### config.mk
export PLATFORM = asap7
export DESIGN_NAME = cfg_bank_ctrl
export DESIGN_NICKNAME = d
export VERILOG_FILES = /design/src/rtl/cfg_bank_ctrl.sv
export SDC_FILE = /design/constraint.sdc
export NUM_CORES = 1
export LEC_CHECK = 0
export ABC_AREA = 0
export BUFFER_PORTS_ARGS = -buffer_cell BUFx2_ASAP7_75t_R
export CAP_MARGIN = 0
export CORE_ASPECT_RATIO = 1.75
export CORE_MARGIN = 1
export CORE_UTILIZATION = 56
export CORNER = TC
export DETAILED_ROUTE_END_ITERATION = 12
export PLACE_DENSITY_LB_ADDON = 0.15
export RECOVER_POWER = 25
export REMOVE_ABC_BUFFERS = 1
export SETUP_SLACK_MARGIN = 15.0
export SYNTH_ARGS = -nofsm -noshare
export SYNTH_HDL_FRONTEND = slang
export SYNTH_SLANG_ARGS = --single-unit
### constraint.sdc
# times in ps, capacitances in fF
create_clock -name clk -period 496 [get_ports clk]
set_clock_uncertainty 15 [all_clocks]
set_input_delay 49.6 -clock clk [delete_from_list [all_inputs] [get_ports clk]]
set_output_delay 49.6 -clock clk [all_outputs]
set_load 2 [all_outputs]
### src/rtl/cfg_bank_ctrl.sv
// Config-channel decoder: register bank plus NMEM memory ports, with read bursts and error replies.
// Define CFG_SHADOW_EN to double-buffer regs 1..NREG-1 (shadow copied to active on tick).
module cfg_bank_ctrl #(
    parameter int CDW  = 21,
    parameter int CAW  = 15,
    parameter int ATW  = 3,
    parameter int NREG = 16,
    parameter int RAW  = 4,
    parameter int NMEM = 4,
    parameter int MAW  = 12,
    parameter int BLW  = 8
) (
    input  logic                 clk,
    input  logic                 rst,
    input  logic                 cfg_req_valid,
    output logic                 cfg_req_ready,
    input  logic                 cfg_req_wr,
    input  logic [CAW-1:0]       cfg_req_addr,
    input  logic [CDW-1:0]       cfg_req_wdata,
    input  logic [BLW-1:0]       cfg_req_blen,
    output logic                 cfg_rsp_valid,
    output logic [CDW-1:0]       cfg_rsp_data,
    output logic                 cfg_rsp_err,
    output logic [NMEM-1:0]      mem_we,
    output logic [NMEM-1:0]      mem_re,
    output logic [MAW-1:0]       mem_addr,
    output logic [CDW-1:0]       mem_wdata,
    input  logic [NMEM*CDW-1:0]  mem_rdata,
    output logic [NREG*CDW-1:0]  reg_flat,
    input  logic                 clear_done,
    input  logic                 tick
);

    // Error reply: as many whole 3'b111 groups as fit, upper leftover bits zero.
    function automatic logic [CDW-1:0] errPattern();
        logic [CDW-1:0] p;
        p = '0;
        for (int i = 0; i < CDW; i++) begin
            if (i < 3 * (CDW / 3)) p[i] = 1'b1;
        end
        return p;
    endfunction

    localparam logic [CDW-1:0] ERR_PAT   = errPattern();
    localparam int             CLEAR_BIT = 1;

    typedef enum logic {IDLE, BURST} state_t;

    state_t             r_state;
    logic               r_ready;
    logic [ATW-1:0]     r_region;
    logic [MAW-1:0]     r_beatAddr;
    logic [BLW-1:0]     r_beatsLeft;
    logic               r_rspValid;
    logic               r_rspErr;
    logic               r_rspFromMem;
    logic [ATW-1:0]     r_rspPort;
    logic [CDW-1:0]     r_rspData;
    logic [CDW-1:0]     r_active [NREG];
`ifdef CFG_SHADOW_EN
    logic [CDW-1:0]     r_shadow [NREG];
`endif

    logic               w_accept;
    logic               w_issue;
    logic               w_isWr;
    logic [ATW-1:0]     w_region;
    logic [MAW-1:0]     w_addr;
    logic [RAW-1:0]     w_regIdx;
    logic               w_isRegRgn;
    logic               w_isMemRgn;
    logic               w_regOk;
    logic               w_err;
    logic [ATW-1:0]     w_port;
    logic               w_regWr;
    logic [CDW-1:0]     w_regRdata;
    logic [CDW-1:0]     w_rspData;
    logic               w_unused;

    assign w_unused      = ^{cfg_req_addr, tick};
    assign cfg_req_ready = r_ready;
    assign w_accept      = cfg_req_valid && r_ready;

    // The beat in flight comes from the request port in IDLE and from the burst counters in BURST.
    always_comb begin
        w_issue  = 1'b0;
        w_isWr   = 1'b0;
        w_region = r_region;
        w_addr   = r_beatAddr;
        if (r_state == IDLE) begin
            w_issue  = w_accept;
            w_isWr   = cfg_req_wr;
            w_region = cfg_req_addr[CAW-1 -: ATW];
            w_addr   = cfg_req_addr[MAW-1:0];
        end else begin
            w_issue = 1'b1;
        end
        if (rst) w_issue = 1'b0;
    end

    assign w_regIdx   = w_addr[RAW-1:0];
    assign w_isRegRgn = (w_region == '0);
    assign w_isMemRgn = (w_region != '0) && (32'(w_region) <= NMEM);
    assign w_regOk    = (32'(w_regIdx) < NREG);
    assign w_err      = !(w_isMemRgn || (w_isRegRgn && w_regOk));
    assign w_port     = w_region - 1'b1;
    assign w_regWr    = w_issue && w_isWr && w_isRegRgn && w_regOk;

    assign mem_addr  = w_addr;
    assign mem_wdata = cfg_req_wdata;

    always_comb begin
        mem_we = '0;
        mem_re = '0;
        for (int p = 0; p < NMEM; p++) begin
            if (w_issue && w_isMemRgn && (32'(w_port) == p)) begin
                if (w_isWr) mem_we[p] = 1'b1;
                else        mem_re[p] = 1'b1;
            end
        end
    end

    // Register reads see the shadow copy when double-buffering, except the status register.
    always_comb begin
        w_regRdata = '0;
        for (int k = 0; k < NREG; k++) begin
            if (w_regOk && (32'(w_regIdx) == k)) begin
`ifdef CFG_SHADOW_EN
                if (k == 0) w_regRdata = r_active[0];
                else        w_regRdata = r_shadow[k];
`else
                w_regRdata = r_active[k];
`endif
            end
        end
    end

    always_ff @(posedge clk) begin
        if (rst) begin
            r_state      <= IDLE;
            r_ready      <= 1'b1;
            r_region     <= '0;
            r_beatAddr   <= '0;
            r_beatsLeft  <= '0;
            r_rspValid   <= 1'b0;
            r_rspErr     <= 1'b0;
            r_rspFromMem <= 1'b0;
            r_rspPort    <= '0;
            r_rspData    <= '0;
        end else begin
            r_rspValid   <= w_issue && !w_isWr;
            r_rspErr     <= w_issue && !w_isWr && w_err;
            r_rspFromMem <= w_isMemRgn;
            r_rspPort    <= w_port;
            r_rspData    <= w_err ? ERR_PAT : w_regRdata;
            case (r_state)
                IDLE: begin
                    if (w_accept && !cfg_req_wr && (cfg_req_blen != '0)) begin
                        r_state     <= BURST;
                        r_ready     <= 1'b0;
                        r_region    <= w_region;
                        r_beatAddr  <= w_addr + 1'b1;
                        r_beatsLeft <= cfg_req_blen;
                    end
                end
                BURST: begin
                    r_beatAddr  <= r_beatAddr + 1'b1;
                    r_beatsLeft <= r_beatsLeft - 1'b1;
                    if (r_beatsLeft == 1) begin
                        r_state <= IDLE;
                        r_ready <= 1'b1;
                    end
                end
                default: begin
                    r_state <= IDLE;
                    r_ready <= 1'b1;
                end
            endcase
        end
    end

    // Memory read data arrives one cycle after mem_re, aligned with the registered beat info.
    always_comb begin
        w_rspData = '0;
        if (r_rspValid) begin
            w_rspData = r_rspData;
            if (r_rspFromMem) begin
                for (int p = 0; p < NMEM; p++) begin
                    if (32'(r_rspPort) == p) w_rspData = mem_rdata[p*CDW +: CDW];
                end
            end
        end
    end

    assign cfg_rsp_valid = r_rspValid;
    assign cfg_rsp_err   = r_rspErr;
    assign cfg_rsp_data  = w_rspData;

    // The status write is placed after the clear_done clear so a same-cycle write wins.
    always_ff @(posedge clk) begin
        if (rst) begin
            for (int k = 0; k < NREG; k++) begin
                r_active[k] <= '0;
`ifdef CFG_SHADOW_EN
                r_shadow[k] <= '0;
`endif
            end
        end else begin
            if (clear_done) r_active[0][CLEAR_BIT] <= 1'b0;
`ifdef CFG_SHADOW_EN
            if (tick) begin
                for (int k = 1; k < NREG; k++) r_active[k] <= r_shadow[k];
            end
`endif
            for (int k = 0; k < NREG; k++) begin
                if (w_regWr && (32'(w_regIdx) == k)) begin
`ifdef CFG_SHADOW_EN
                    if (k == 0) r_active[0] <= cfg_req_wdata;
                    else        r_shadow[k] <= cfg_req_wdata;
`else
                    r_active[k] <= cfg_req_wdata;
`endif
                end
            end
        end
    end

    for (genvar g = 0; g < NREG; g++) begin : gRegFlat
        assign reg_flat[g*CDW +: CDW] = r_active[g];
    end

endmodule

# ---- Word level (Yosys, flattened, before mapping)
# Memory sizes are Yosys's and may differ from the RTL's.
# Index checks and enable logic that the tools add are counted.
dict set report word_totals {
  ram_bits 336
  wordCells 221
  register_bits 52
  n_memories 1
}
# name depth width rd rd_clocked_by_memory_dff write_ports line_no
set mem_list {}
lappend mem_list {r_active 16 21 16 0 16 59} ;# logic [CDW-1:0] r_active [NREG];
dict set report classes {
  n_addsub 4
  n_lt_le_gt_ge 1
  bitwise_logic 20
  n_eq_ne 24
  muxes 120
  n_reduce_logical 41
}
# operator count
set ops {}
lappend ops {{2-to-1 mux 21 bit} 38}
lappend ops {{2-to-1 mux 1 bit} 73}
lappend ops {{equality test 4 bit, second input constant} 8}
lappend ops {{logical AND 1 bit} 29}
lappend ops {{adder 12 x 1 -> 12 bit, second input constant} 2}
lappend ops {{2-to-1 mux 12 bit} 2}
lappend ops {{one-hot mux 12 bit (2 select lines)} 1}
lappend ops {{2-to-1 mux 19 bit} 1}
lappend ops {{bitwise OR 1 bit} 19}
lappend ops {{equality test 4 x 3 -> 1 bit, second input constant} 4}
lappend ops {{one-hot mux 8 bit (2 select lines)} 1}
lappend ops {{equality test 3 x 2 -> 1 bit, second input constant} 4}
lappend ops {{zero test 3 bit} 3}
lappend ops {{equality test 4 x 2 -> 1 bit, second input constant} 2}
lappend ops {{equality test 8 x 1 -> 1 bit, second input constant} 1}
lappend ops {{2-to-1 mux 8 bit} 1}
lappend ops {{nonzero test 8 bit} 1}
lappend ops {{subtractor 8 x 1 -> 8 bit, second input constant} 1}
lappend ops {{equality test 3 x 1 -> 1 bit, second input constant} 2}
lappend ops {{equality test 4 x 1 -> 1 bit, second input constant} 1}
lappend ops {{zero test 4 bit} 1}
lappend ops {{inequality test 2 x 1 -> 1 bit, second input constant} 2}
lappend ops {{one-hot mux 1 bit (2 select lines)} 2}
lappend ops {{AND reduction 2 bit} 2}
lappend ops {{7 further kinds} 9}

# ---- Depth between registers and ports, before layout
# Gate-level depths: netlist of the first run.
dict set report logic_depth {
  ltp_word 19
  depth_mapped 11
  ltp_nobuf 8
}

# ---- Worst setup path after synthesis of the first run
# No wires, ideal clock.
dict set report synth_timing {
  path_kind {reg-to-output}
  startpoint {reg r_state}
  endpoint {out mem_we[1]}
  arrival_time_ps 313.5
  required_ps 431.4
  slack_ps 117.9
  path_stages_with_launch 10
  path_buffers 4
  cell_sequence {DFFHQNx1 BUFx6f BUFx6f BUFx4f BUFx2 AND2x2 AO21x1 INVx1 AND3x1 AND4x1}
}
dict set report synth_via {
  elab_chain_len 6
}
# item line_no
set synth_lines {}
lappend synth_lines {{start, declared} 49} ;# state_t r_state;
lappend synth_lines {{start signal, assigned} 140} ;# r_state <= IDLE;
lappend synth_lines {{start signal, assigned} 159} ;# r_state <= BURST;
lappend synth_lines {{start signal, assigned} 170} ;# r_state <= IDLE;
lappend synth_lines {{branches (longest 5 deep; another with subtractor 3 x 1 -> 3 bit)} -}
lappend synth_lines {{2-to-1 mux 1 bit *} 116} ;# if (w_issue && w_isMemRgn && (32'(w_port) == p)) begin
lappend synth_lines {{end, declared} 24} ;# output logic [NMEM-1:0] mem_we,
# Every way passes the cells marked *.

==> results of run 1 <==
==> critical path, stage by stage, from the launching register on <==
cell                  delay, ps
DFFHQNx2_ASAP7_75t_R         69
BUFx3_ASAP7_75t_R            48
NOR2x1_ASAP7_75t_R           25
AOI21x1_ASAP7_75t_R          22
INVx2_ASAP7_75t_R            31
NAND2x1_ASAP7_75t_R          39
BUFx3_ASAP7_75t_R            41
OR3x1_ASAP7_75t_R            35
BUFx6f_ASAP7_75t_R           29
NAND2x1_ASAP7_75t_R          28
OA211x2_ASAP7_75t_R          31
==> through the flow <==
stage	utilization	TNS, ps	instance area (um^2)
finish	0.6503	0	343.0
CTS	0.6502	0	343.0
global route	0.6503	0	343.0
global placement	0.6275	0	331.0
detailed placement	0.6275	0	331.0
floorplan	-	-59387	277.8
==> routing by layer <==
| layer | GRT usage | vias up | part of all wire |
|---|---|---|---|
| M2 | 0.3785 | 13540 | 0.33 |
| M7 | 0 | - | 0 |
| M4 | 0.05320 | 270 | 0.15 |
| M5 | 0.03655 | 6 | 0.034 |
| M1 | - | 8892 | - |
| M6 | 0 | 0 | 0.00011 |
| M3 | 0.3543 | 2246 | 0.49 |
==> synth_stat cells (all sizes together) (14+ instances only) <==
| library cell | number | area [um^2] |
|---|---|---|
| OA222 | 23 | 4.024 |
| BUF | 252 | 21.39 |
| AOI211 | 25 | 4.374 |
| AO21 | 51 | 4.461 |
| OA21 | 262 | 26.74 |
| OA33 | 21 | 3.062 |
| OA211 | 200 | 23.33 |
| OAI22 | 18 | 2.624 |
| DFFHQN | 388 | 113.1 |
| OR3 | 30 | 2.639 |
| OAI21 | 212 | 24.73 |
| NAND2 | 195 | 17.06 |
| AOI21 | 14 | 1.633 |
| AND4 | 18 | 1.837 |
| AND2 | 41 | 3.587 |
| INV | 406 | 17.80 |
| OA22 | 42 | 6.124 |
| NOR2 | 23 | 2.012 |
| AOI22 | 53 | 7.727 |
| OR2 | 19 | 1.662 |
| AND3 | 28 | 2.449 |
==> power groups by stage <==
stage	clock network, W	logic, W	registers, W
after floorplan	0	0.000161	0.00100
after global placement	0	0.000277	0.000997
after detailed placement	0	0.000279	0.000997
after CTS	0.000685	0.000286	0.000964
after global routing	0.000709	0.000298	0.000960
final	0.000687	0.000289	0.000962
==> how the worst max path moves through the flow <==
stage	start	to	slack (ps)	cells past startpoint
after floorplan	r_state	r_active[0][1]	-222	7
after global placement	r_state	r_active[0][50]	52	9
after detailed placement	r_state	r_active[0][50]	49	9
after CTS	r_state	mem_we[3]	25	7
after global routing	r_rspPort[0]	cfg_rsp_data[7]	18	5
final	r_state	r_active[1][112]	22	10
==> cell type report <==
class	instances	area, um^2
fill	2883	184.5
multi-input combinational	1326	146.9
sequential	388	113.2
timing repair buffer	648	49.85
inverter	406	17.85
clock buffer	32	8.588
tap	224	6.532
clock inverter	1	0.1021
==> flip-flops by register name, summed over array words and instances (netlist names) <==
| name | cells |
|---|---|
| r_beatsLeft | 8 |
| r_active | 336 |
| r_state | 1 |
| r_region | 3 |
| r_beatAddr | 12 |
| r_rspPort | 3 |
| cfg_rsp_valid | 1 |
| r_rspFromMem | 1 |
| cfg_rsp_err | 1 |
| cfg_req_ready | 1 |
| r_rspData | 21 |
==> cell families after synthesis <==
logic type | count (synthesis) | share of synthesized area
buffers and inverters | 658 | 0.1310
AO/OA/AOI/OAI | 946 | 0.3755
flip-flops | 388 | 0.3781
XOR/XNOR | 8 | 0.004288
AND/OR/NAND/NOR | 372 | 0.1111
==> what timing repair did <==
| item | 4_1_cts | 5_1_grt |
|---|---|---|
| resized for setup | 1 | 2 |
| hold buffers | 45 | 0 |
| endpoints found under the hold margin | 233 | 0 |
| cloned | 0 | 0 |
| pin swaps | 0 | 0 |
| setup endpoints to repair | 21 | 4 |
==> summary by stage, run 1 <==
Outcome
The flow ran to the end, and the final reports show no timing, DRC or antenna violations.

Timing
The hold violation count in the final report is 0. The final setup slack of the worst path is 21.53 ps. The max-slew violation total from the final report is 0. Setup repair after global routing left no endpoint under its margin. At the pin with the least slew margin, the transition time is 292.1 ps. On the final layout, the worst hold slack is 2.131 ps.

The part of the cycle the worst path needs is 0.9566. The remaining max-slew budget at the tightest pin is 0.08720. The clock period could shrink to 474.5 ps. The final count of negative-setup-slack endpoints is 0. The upper clock frequency limit is 2108 MHz.

Clock tree
The tree is rooted in a BUFx8_ASAP7_75t_R. The number of buffers between clock root and the deepest sink is 3. The clock latency reported for the late side of the worst-skew pair is 90 ps.

The number of setup buffers added after CTS is 0. The TritonCTS buffer count is 19. CTS built an H-tree with a depth of 1. The clock tree from TritonCTS is done. After clock tree synthesis, the clock-pin slew on the worst setup and hold paths is 19 ps. CTS saw 388 sinks.

GRT
The overflow left after global routing is 0. The first global-routing pass estimated 13,420 um of wire. Across every metal layer, demand over resource in global routing totals 0.1693.

Entering global routing, the biggest net connects 78 pins. The number of global-route vias before repair was 22,000.

Power and ir drop
The design draws 0.001938 W. In this run the power spent charging and discharging nets is 0.0005116 W. The static leakage is 364.4 nW. The share of total power in sequential cells is 0.496. The fraction of power consumed by combinational cells is 0.149. The worst-case vdd ir drop is 3088 uV. The power density over the cells is 5651 mW/mm^2. The internal power of the cells totals 0.001426 W. Of the total power, the share spent switching nets is 0.2640. The part of the total power dissipated in the clock network is 0.355.

Synthesis
Counting flops with an async set or reset pin after synthesis yields a share of 0. The sequential cell area fraction in the yosys report is 0.3781. The mean cell area of the mapped netlist is 0.1261 um^2.

In the synthesized netlist the dominant register cell turns out to be DFFHQNx1_ASAP7_75t_R. In the synthesized netlist, the number of instances is 2,372. The post-synthesis sequential element count is 388.

After synthesis, the netlist uses 41 different library cells. Summing every instance area after synthesis gives 299.2 um^2. For this run, the number of Yosys warnings is 1.

Drt
The via count is 24,960. The routed wire length on M3 is 4541 um. The detailed-router iteration count before antenna repair is 4.

The average routed wire per standard cell is 3.075 um. The total DRC errors in the routed layout is 0. After detailed routing, the number of vias per cell comes to 8.250. The routed length on M2 is 3070 um. The M4 layer wire length in the routed design is 1371 um. The detailed router finished its first iteration with 590 violations. For this block, the routed nets add up to 9301 um of wire. The number of nets still failing antenna checks after routing is 0.

Die
The floorplan has 112 rows. The floorplan step defined a core boundary enclosing 527.4 um^2. The die is 19.47 um wide. The die outline height is 32.58 um. The area of the die is 634.4 um^2. The number of I/O pins is 535. The initial standard-cell utilization of the core is 0.5673.

Final layout
The finished layout holds 3,025 standard cells, fillers aside. Of the cells placed in the final design, the portion with a size suffix greater than 1 is 0.4684. The layout-stage area growth over the synthesis result is 14.63%. After the last flow step, the layout net total stands at 2,923.

The repair_antennas step left the layout with diodes totalling 0. The most common library cell in the layout ignoring fill and taps is BUFx2_ASAP7_75t_R. The top cell types in the final layout, fill and taps aside, are BUFx2_ASAP7_75t_R (580), INVx1_ASAP7_75t_R (401), DFFHQNx1_ASAP7_75t_R (386).

Worst setup path
The capture point of the worst reg-to-reg path is r_active[1][112]. The flop-to-flop setup slack is 22 ps. The data required time of the worst path is 555 ps. The launching element type of the critical path is a flop. The depth of the worst register-to-register path is 10. The critical setup path kind is reg -> reg. The maximum fanout along the worst path is 42. The startpoint of the worst-slack reg-to-reg timing path is r_state.

The kind of end point of the critical path is a flop. The critical path data arrival time is 534 ps.

Hold path
The tightest min-delay check is of the in -> reg type. The capture endpoint of the worst hold path is r_beatAddr[7]. The origin of the worst min-delay path is rst.

The number of cells on the worst hold path is 3.

Flow run
The tool flagged a number of max-cap violations equal to 0.

Placement
Routability-driven placement finished with a final weighted congestion of 0.6322. Before CTS, the worst setup slack after placement is 48.62 ps. Buffers placed on the I/O ports in this run total 533. The number of placed instances, taps included is 2,947. The wire-length estimate of the detail-placed layout is 6746 um.
Note: power is estimated with default switching activity, not from simulation.
==> run 2, diff against run 1 <==
--- a/config.mk
+++ b/config.mk
@@ -10,9 +10,11 @@
 export CAP_MARGIN = 0
 export CORE_ASPECT_RATIO = 1.75
 export CORE_MARGIN = 1
-export CORE_UTILIZATION = 56
+export CORE_UTILIZATION = 45
 export CORNER = TC
 export DETAILED_ROUTE_END_ITERATION = 12
+export GPL_ROUTABILITY_DRIVEN = 0
+export MAX_ROUTING_LAYER = M5
 export PLACE_DENSITY_LB_ADDON = 0.15
 export RECOVER_POWER = 25
 export REMOVE_ABC_BUFFERS = 1
==> run 2 against run 1 <==
Sequential cell count did not move. Design area rose by 0.37%. First-iteration DRC count fell by 23%. Count of clock-buffer cells in the layout rose by 1. Sequential power barely moved. Sequential share of layout area fell by 0.12 points. Via count fell by 0.69%. Critical path depth fell by 2. Die area rose by 22%. Combinational power rose by 2%. Setup slack got worse by 1.7 ps. Largest power group unchanged. Highest routed layer is now M5.
==> summary by stage, run 2 (synthesized netlist as in run 1, its figures left out) <==
Timing
The upper clock frequency limit came to 2100 MHz (-0.35%). The max-slew violation total from the final report is 0 (unchanged). The minimum clock period after layout is 476.1 ps (+1.656 ps). The final count of negative-setup-slack endpoints is 0 (unchanged).

The final setup slack of the worst path is 19.88 ps (-1.656 ps). The pin slew with the least headroom to its limit is 237.7 ps (-54.42 ps). The hold violation count in the final report is 0 (unchanged). The part of the cycle the worst path needs is 0.9599 (+0.003339).

The remaining max-slew budget at the tightest pin is 0.2573 (+0.1701). Setup repair after global routing left no endpoint under its margin.

Hold path
The worst hold path belongs to the class in -> reg.

Die
The initial standard-cell utilization of the core is 0.4524 (-0.1149). The area of the core is 661.3 um^2 (+25%). The number of placement rows was 126 (+13%). The x dimension of the die is 21.49 um (+10%).

The number of I/O pins was 535 (unchanged). The die outline height came to 36.11 um (+11%). The area of the die is 776.1 um^2 (+22%).

Worst setup path
The worst setup path is of the reg -> reg kind. The maximum fanout along the worst path is 16 (-62%). The critical path data arrival time is 541 ps (+8 ps). The kind of end point of the critical path is a flop.

The worst setup path is launched from a flop. The data required time of the worst path is 561 ps (+6 ps).

Final layout
The flip-flop count of the largest register, all copies and words added is 336 (unchanged). The most common library cell in the layout ignoring fill and taps is BUFx2_ASAP7_75t_R. The final design utilization is 0.5205 (-0.1297). The antenna cell count is 0 (unchanged). r_active holds more flip-flops than any other register. In the final layout, the registers with the most flip-flops are r_active x336, r_rspData x21, r_beatAddr x12. The number of filler instances in the final layout was 3,596 (+25%). The layout-stage area growth over the synthesis result is 15.05%. The net count of the finished layout was 2,933 (+0.34%).

The share of cells above drive strength 1 is 0.4708 (+0.002435). Leaving out fill and tap cells, the most frequent cells in the layout are BUFx2_ASAP7_75t_R (586), INVx1_ASAP7_75t_R (401), DFFHQNx1_ASAP7_75t_R (385).

Power and ir drop
The static leakage is 364.1 nW (about the same). The power density over the cells is 5573 mW/mm^2 (-1.4%). The worst-case vdd ir drop was 2793 uV (-9.5%). The power after layout is 0.001918 W (-1.0%).

Flow run
The max capacitance violation total is 0 (unchanged).

Drt
The detailed-router iteration count before antenna repair is 5 (+1). The via count is 24,790 (-0.69%). The average routed wire per standard cell is 3.231 um (+5.1%). The routed via count divided by cell count is 8.089 (-2.0%). The overall routed net length is 9900 um (+6.4%). The DRC violation total after the first TritonRoute iteration is 453 (-23%).

The total DRC errors in the routed layout is 0 (unchanged). The number of nets still failing antenna checks after routing is 0 (unchanged).

Clock tree
The TritonCTS buffer count is 20 (+1). The H-tree depth is 1 (unchanged). The clock tree from TritonCTS is done. The tree is rooted in a BUFx8_ASAP7_75t_R. The number of buffers between clock root and the deepest sink is 3 (unchanged). The clock latency reported for the late side of the worst-skew pair is 94 ps (+4 ps). The clock-pin slew on the worst setup and hold paths is 21 ps (+2 ps). The clock net sink count came to 388 (unchanged).

GRT
The first-pass GRT wire length is 13,880 um (+3.4%). The most used routing layer in global routing is M2. The overall routing resource usage came to 0.1907 (+0.02145). The global-route M3 utilization is 0.3129 (-0.04145). The number of global-route vias before repair came to 21,880 (-0.55%). The overflow left after global routing is 0 (unchanged). The M4 global-route usage is 0.03424 (-0.01896). The maximum number of pins on one net before global-route repair is 82 (+5.1%). The global routing usage on M2 came to 0.3398 (-0.03862).

Placement
The detailed placement HPWL is 7110 um (+5.4%). The number of buffers added on ports came to 533 (unchanged). The worst slack at placement came to 20.13 ps (-28.49 ps).

Outcome
The flow ran to the end, and the final reports show no timing, DRC or antenna violations.
run 2: cell count changes in the layout (fill, tap and decap cells not counted), sizes merged:
cell / change
BUF: +10
CKINVDC: +1
run 2: area by class of cell:
class                   instances  area (um^2)  area share
clock buffers                  33        7.961     0.02312
clock inverters                 2       0.3937    0.001144
inverters                     406        17.88     0.05193
multi-input cells            1326        146.9      0.4267
flip-flops and latches        388        113.2      0.3288
well taps                     252        7.348     0.02135
repair buffers                657        50.59      0.1470
run 2: worst max-delay path: stages, from the launching register on:
cell and delay (ps):
DFFHQNx2_ASAP7_75t_R 83, BUFx3_ASAP7_75t_R 34, NOR2x1_ASAP7_75t_R 18, AO32x2_ASAP7_75t_R 69, NAND2x1_ASAP7_75t_R 73, OR2x2_ASAP7_75t_R 73
BUFx3_ASAP7_75t_R 45, OAI21x1_ASAP7_75t_R 15, OA21x2_ASAP7_75t_R 23
run 2: what timing repair did:
| item | CTS | global route |
|---|---|---|
| hold buffers | 50 | 0 |
| gates resized for setup | 2 | 5 |
| endpoints found under the setup margin | 29 | 45 |
| hold endpoints to repair | 293 | 0 |
| setup buffers | 1 | 6 |
| gates cloned | 0 | 2 |
run 2: power breakdown:
| part | switching, W | leakage [nW] | internal (W) |
|---|---|---|---|
| logic | 0.000177 | 266 | 0.000117 |
| registers | 0.0000182 | 85.3 | 0.000947 |
| clock network | 0.000326 | 12.4 | 0.000333 |
| total | 0.000521 | 364 | 0.00140 |
run 2: routing by layer:
metal | up-vias | share of wire | wire length [um]
M3 | 1826 | 0.50 | 4962
M7 | - | 0 | 0
M1 | 8913 | - | -
M2 | 13800 | 0.36 | 3602
M4 | 243 | 0.11 | 1117
M6 | 0 | 0 | 0
M5 | 0 | 0.022 | 218
run 2: path summary, 6_finish.rpt:
kind	startpoint	endpoint	slack [ps]	cells after the start
worst min register to register	cfg_req_ready	cfg_req_ready	38	1
worst max-delay path	r_state	r_active[0][122]	20	8
worst max register to register	r_state	r_active[0][122]	20	8
worst min-delay path	cfg_req_wdata[1]	r_active[0][22]	6	3
run 2: per-stage QoR:
step	setup TNS, ps	cell area, um^2	hold WS, ps	cells
6_report	0	344.2	5.664	3064
5_1_grt	0	344.2	0.7728	3064
4_1_cts	0	343.2	0.4490	3056
3_5_place_dp	0	331.1	37.57	2970
3_3_place_gp	0	331.1	37.49	2970
2_1_floorplan	-59387	277.8	29.31	2120
==> run 3, diff against run 2 <==
==> constraint.sdc (replaced) <==
# times in ps, capacitances in fF
create_clock -name clk -period 496 [get_ports clk]
set_clock_uncertainty 15 [all_clocks]
set_input_delay 99.2 -clock clk [delete_from_list [all_inputs] [get_ports clk]]
set_output_delay 99.2 -clock clk [all_outputs]
set_load 2 [all_outputs]
==> run 3 against run 2 <==
Via count rose by 0.41%. First-iteration DRC count rose by 18%. Sequential share of layout area rose by 0.098 points. Setup slack got worse by 14 ps. Cell count fell by 1.1%. The flow now finishes with violations (slew limit). Sequential cell count did not move. Count of clock-buffer cells in the layout did not move. Hold slack improved by 8.3 ps. Largest power group unchanged. Global-route usage barely moved.
==> summary by stage, run 3 (synthesized netlist as in run 1, its figures left out) <==
Drt
The via count came to 24,890 (+0.41%). The overall routed net length came to 9884 um (-0.16%). The average routed wire per standard cell is 3.263 um (+0.99%). The detailed-router iteration count before antenna repair is 4 (-1). The DRC violation total after the first TritonRoute iteration came to 533 (+18%). The number of nets still failing antenna checks after routing is 0 (unchanged). The total DRC errors in the routed layout is 0 (unchanged). The routed via count divided by cell count is 8.216 (+1.6%).

Power and ir drop
The part of the total power dissipated in the clock network was 0.353 (+0.009). The cell internal power dissipation is 0.001418 W (+1.5%). The fraction of power consumed by combinational cells is 0.152 (about the same).

The power after layout is 0.001945 W (+1.4%). The share of total power in sequential cells is 0.495 (-0.008). The switching power of the nets is 0.0005269 W (+1.1%). The power density over the cells was 5667 mW/mm^2 (+1.7%).

The fraction of power spent switching nets is 0.2709 (-0.0008145). The worst-case vdd ir drop was 3470 uV (+24%). The static leakage was 365.6 nW (+0.40%).

Placement
The detailed placement HPWL is 7120 um (+0.14%). The number of buffers added on ports came to 533 (unchanged). The worst slack at placement is 23.82 ps (+3.698 ps).

Final layout
The largest registers in the layout are r_active x336, r_rspData x21, r_beatAddr x12. The most common library cell in the layout ignoring fill and taps is BUFx2_ASAP7_75t_R. The antenna cell count is 0 (unchanged). In the layout the commonest cells are BUFx2_ASAP7_75t_R (535), INVx1_ASAP7_75t_R (402), DFFHQNx1_ASAP7_75t_R (386).

The flip-flop count of the largest register, all copies and words added is 336 (unchanged). The layout-stage area growth over the synthesis result is 14.71%. The final design utilization is 0.5190 (-0.001544). The net count of the finished layout is 2,897 (-1.2%). The register with the most flip-flops in the final layout is r_active.

The share of cells above drive strength 1 is 0.4660 (-0.004869).

Die
The area of the die is 776.1 um^2 (unchanged). The initial standard-cell utilization of the core was 0.4524 (unchanged). The die outline height was 36.11 um (unchanged).

The number of placement rows is 126 (unchanged). The number of I/O pins came to 535 (unchanged). The area of the core came to 661.3 um^2 (unchanged). The x dimension of the die is 21.49 um (unchanged).

Timing
The minimum clock period after layout is 489.9 ps (+13.74 ps). The pin slew with the least headroom to its limit is 475.8 ps (+238.1 ps). The max-slew violation total from the final report was 76 (+76). The final count of negative-setup-slack endpoints came to 0 (unchanged). The part of the cycle the worst path needs came to 0.9876 (+0.02770). The aggregate negative setup slack is 0 ps (unchanged). The remaining max-slew budget at the tightest pin is -0.4869 (-0.7442). The hold violation count in the final report is 0 (unchanged).

Setup repair after global routing could not meet its margin everywhere. The upper clock frequency limit is 2041 MHz (-2.8%). The final setup slack of the worst path is 6.137 ps (-13.74 ps).

GRT
The overall routing resource usage is 0.1906 (about the same). The number of global-route vias before repair is 21,820 (-0.26%). The maximum number of pins on one net before global-route repair is 85 (+3.7%). The overflow left after global routing is 0 (unchanged).

The first-pass GRT wire length came to 13,820 um (-0.44%).

Worst setup path
The kind of end point of the critical path is a flop. The number of buffer and inverter instances along the worst setup path came to 3 (+1). The critical-path cell with the highest stage delay is BUFx2_ASAP7_75t_R.

The worst register-to-register path ends at r_rspData[4]. The number of cells on the critical path was 4 (-4). The flop-to-flop setup slack is 26 ps (+6 ps).

The signal on the critical path passes through BUFx3, BUFx2, BUFx2, OAI22x1. The critical path data arrival time is 543 ps (+2 ps). The delay of the slowest cell on the worst path is 192 ps (+109 ps). Tracing the worst setup path back leads to its startpoint at rst. The maximum fanout along the worst path was 75 (+59). The endpoint of the most critical setup path is r_rspData[4]. The critical setup path kind is in -> reg. By instance count, the cell type seen most on the critical path is BUFx2_ASAP7_75t_R. The depth of the worst register-to-register path is 11 (+3). The cell family contributing the most delay on the critical path is buffers and inverters. The worst register-to-register path begins at r_state.

The data required time of the worst path came to 549 ps (-12 ps). The launching element type of the critical path is an input port.

Clock tree
The clock-pin slew on the worst setup and hold paths was 20 ps (about the same). The clock net sink count is 388 (unchanged). The cell chosen for the clock root is BUFx8_ASAP7_75t_R. The clock latency reported for the late side of the worst-skew pair is 96 ps (about the same). The clock tree from TritonCTS is done.

The H-tree depth came to 1 (unchanged). The TritonCTS buffer count was 20 (unchanged). The number of buffers between clock root and the deepest sink is 3 (unchanged).

Flow run
The max capacitance violation total is 0 (unchanged).

Hold path
In this run the worst hold path is classified as in -> reg.

Outcome
The checks that failed: slew limit. The flow ran to the end, but the final reports show violations.
run 3: what timing repair did:
item / 4_1_cts / 5_1_grt
pin swaps: 1 / 0
hold buffers: 0 / 0
resized for setup: 9 / 12
cloned: 1 / 0
setup buffers: 11 / 5
setup endpoints to repair: 29 / 43
run 3: power groups by stage:
stage	clock [W]	sequential, W	combinational (W)
global route	0.000711	0.000961	0.000307
finish	0.000686	0.000963	0.000297
floorplan	0	0.00100	0.000161
global placement	0	0.00100	0.000281
detailed placement	0	0.00100	0.000283
CTS	0.000688	0.000965	0.000291
run 3: worst min path at each step:
stage / endpoint / from / depth (start not counted)
floorplan: cfg_req_ready / cfg_req_ready / 1
global placement: cfg_req_ready / cfg_req_ready / 1
detailed placement: cfg_req_ready / cfg_req_ready / 1
CTS: r_beatsLeft[4] / cfg_req_blen[4] / 3
global route: r_beatsLeft[4] / cfg_req_blen[4] / 3
finish: r_beatsLeft[4] / cfg_req_blen[4] / 3
run 3: metrics by stage:
step | area (um^2) | cells | hold WS, ps
2_1_floorplan | 277.8 | 2120 | 35.17
3_3_place_gp | 332.3 | 2976 | 37.20
3_5_place_dp | 332.3 | 2976 | 37.37
4_1_cts | 342.5 | 3024 | 9.720
5_1_grt | 343.2 | 3029 | 9.934
6_report | 343.2 | 3029 | 13.96
run 3: routing by layer:
| metal | global-route usage | up-vias | wire (um) |
|---|---|---|---|
| M6 | - | 0 | 0 |
| M3 | 0.3130 | 1941 | 4914 |
| M5 | 0.02894 | 0 | 295 |
| M2 | 0.3357 | 13860 | 3600 |
| M4 | 0.03046 | 248 | 1074 |
| M7 | - | - | 0 |
| M1 | - | 8842 | - |
run 3: cell type report:
type	instances	area [um^2]
well taps	252	7.348
multi-input cells	1326	147.3
flip-flops and latches	388	113.2
clock buffers	33	8.384
fillers	3589	318.1
clock inverters	3	0.4666
inverters	406	17.86
repair buffers	621	48.67
run 3: worst min-delay path, cell delays in order:
cell	delay (ps)
BUFx2_ASAP7_75t_R	17
AOI22x1_ASAP7_75t_R	10
AOI21x1_ASAP7_75t_R	10
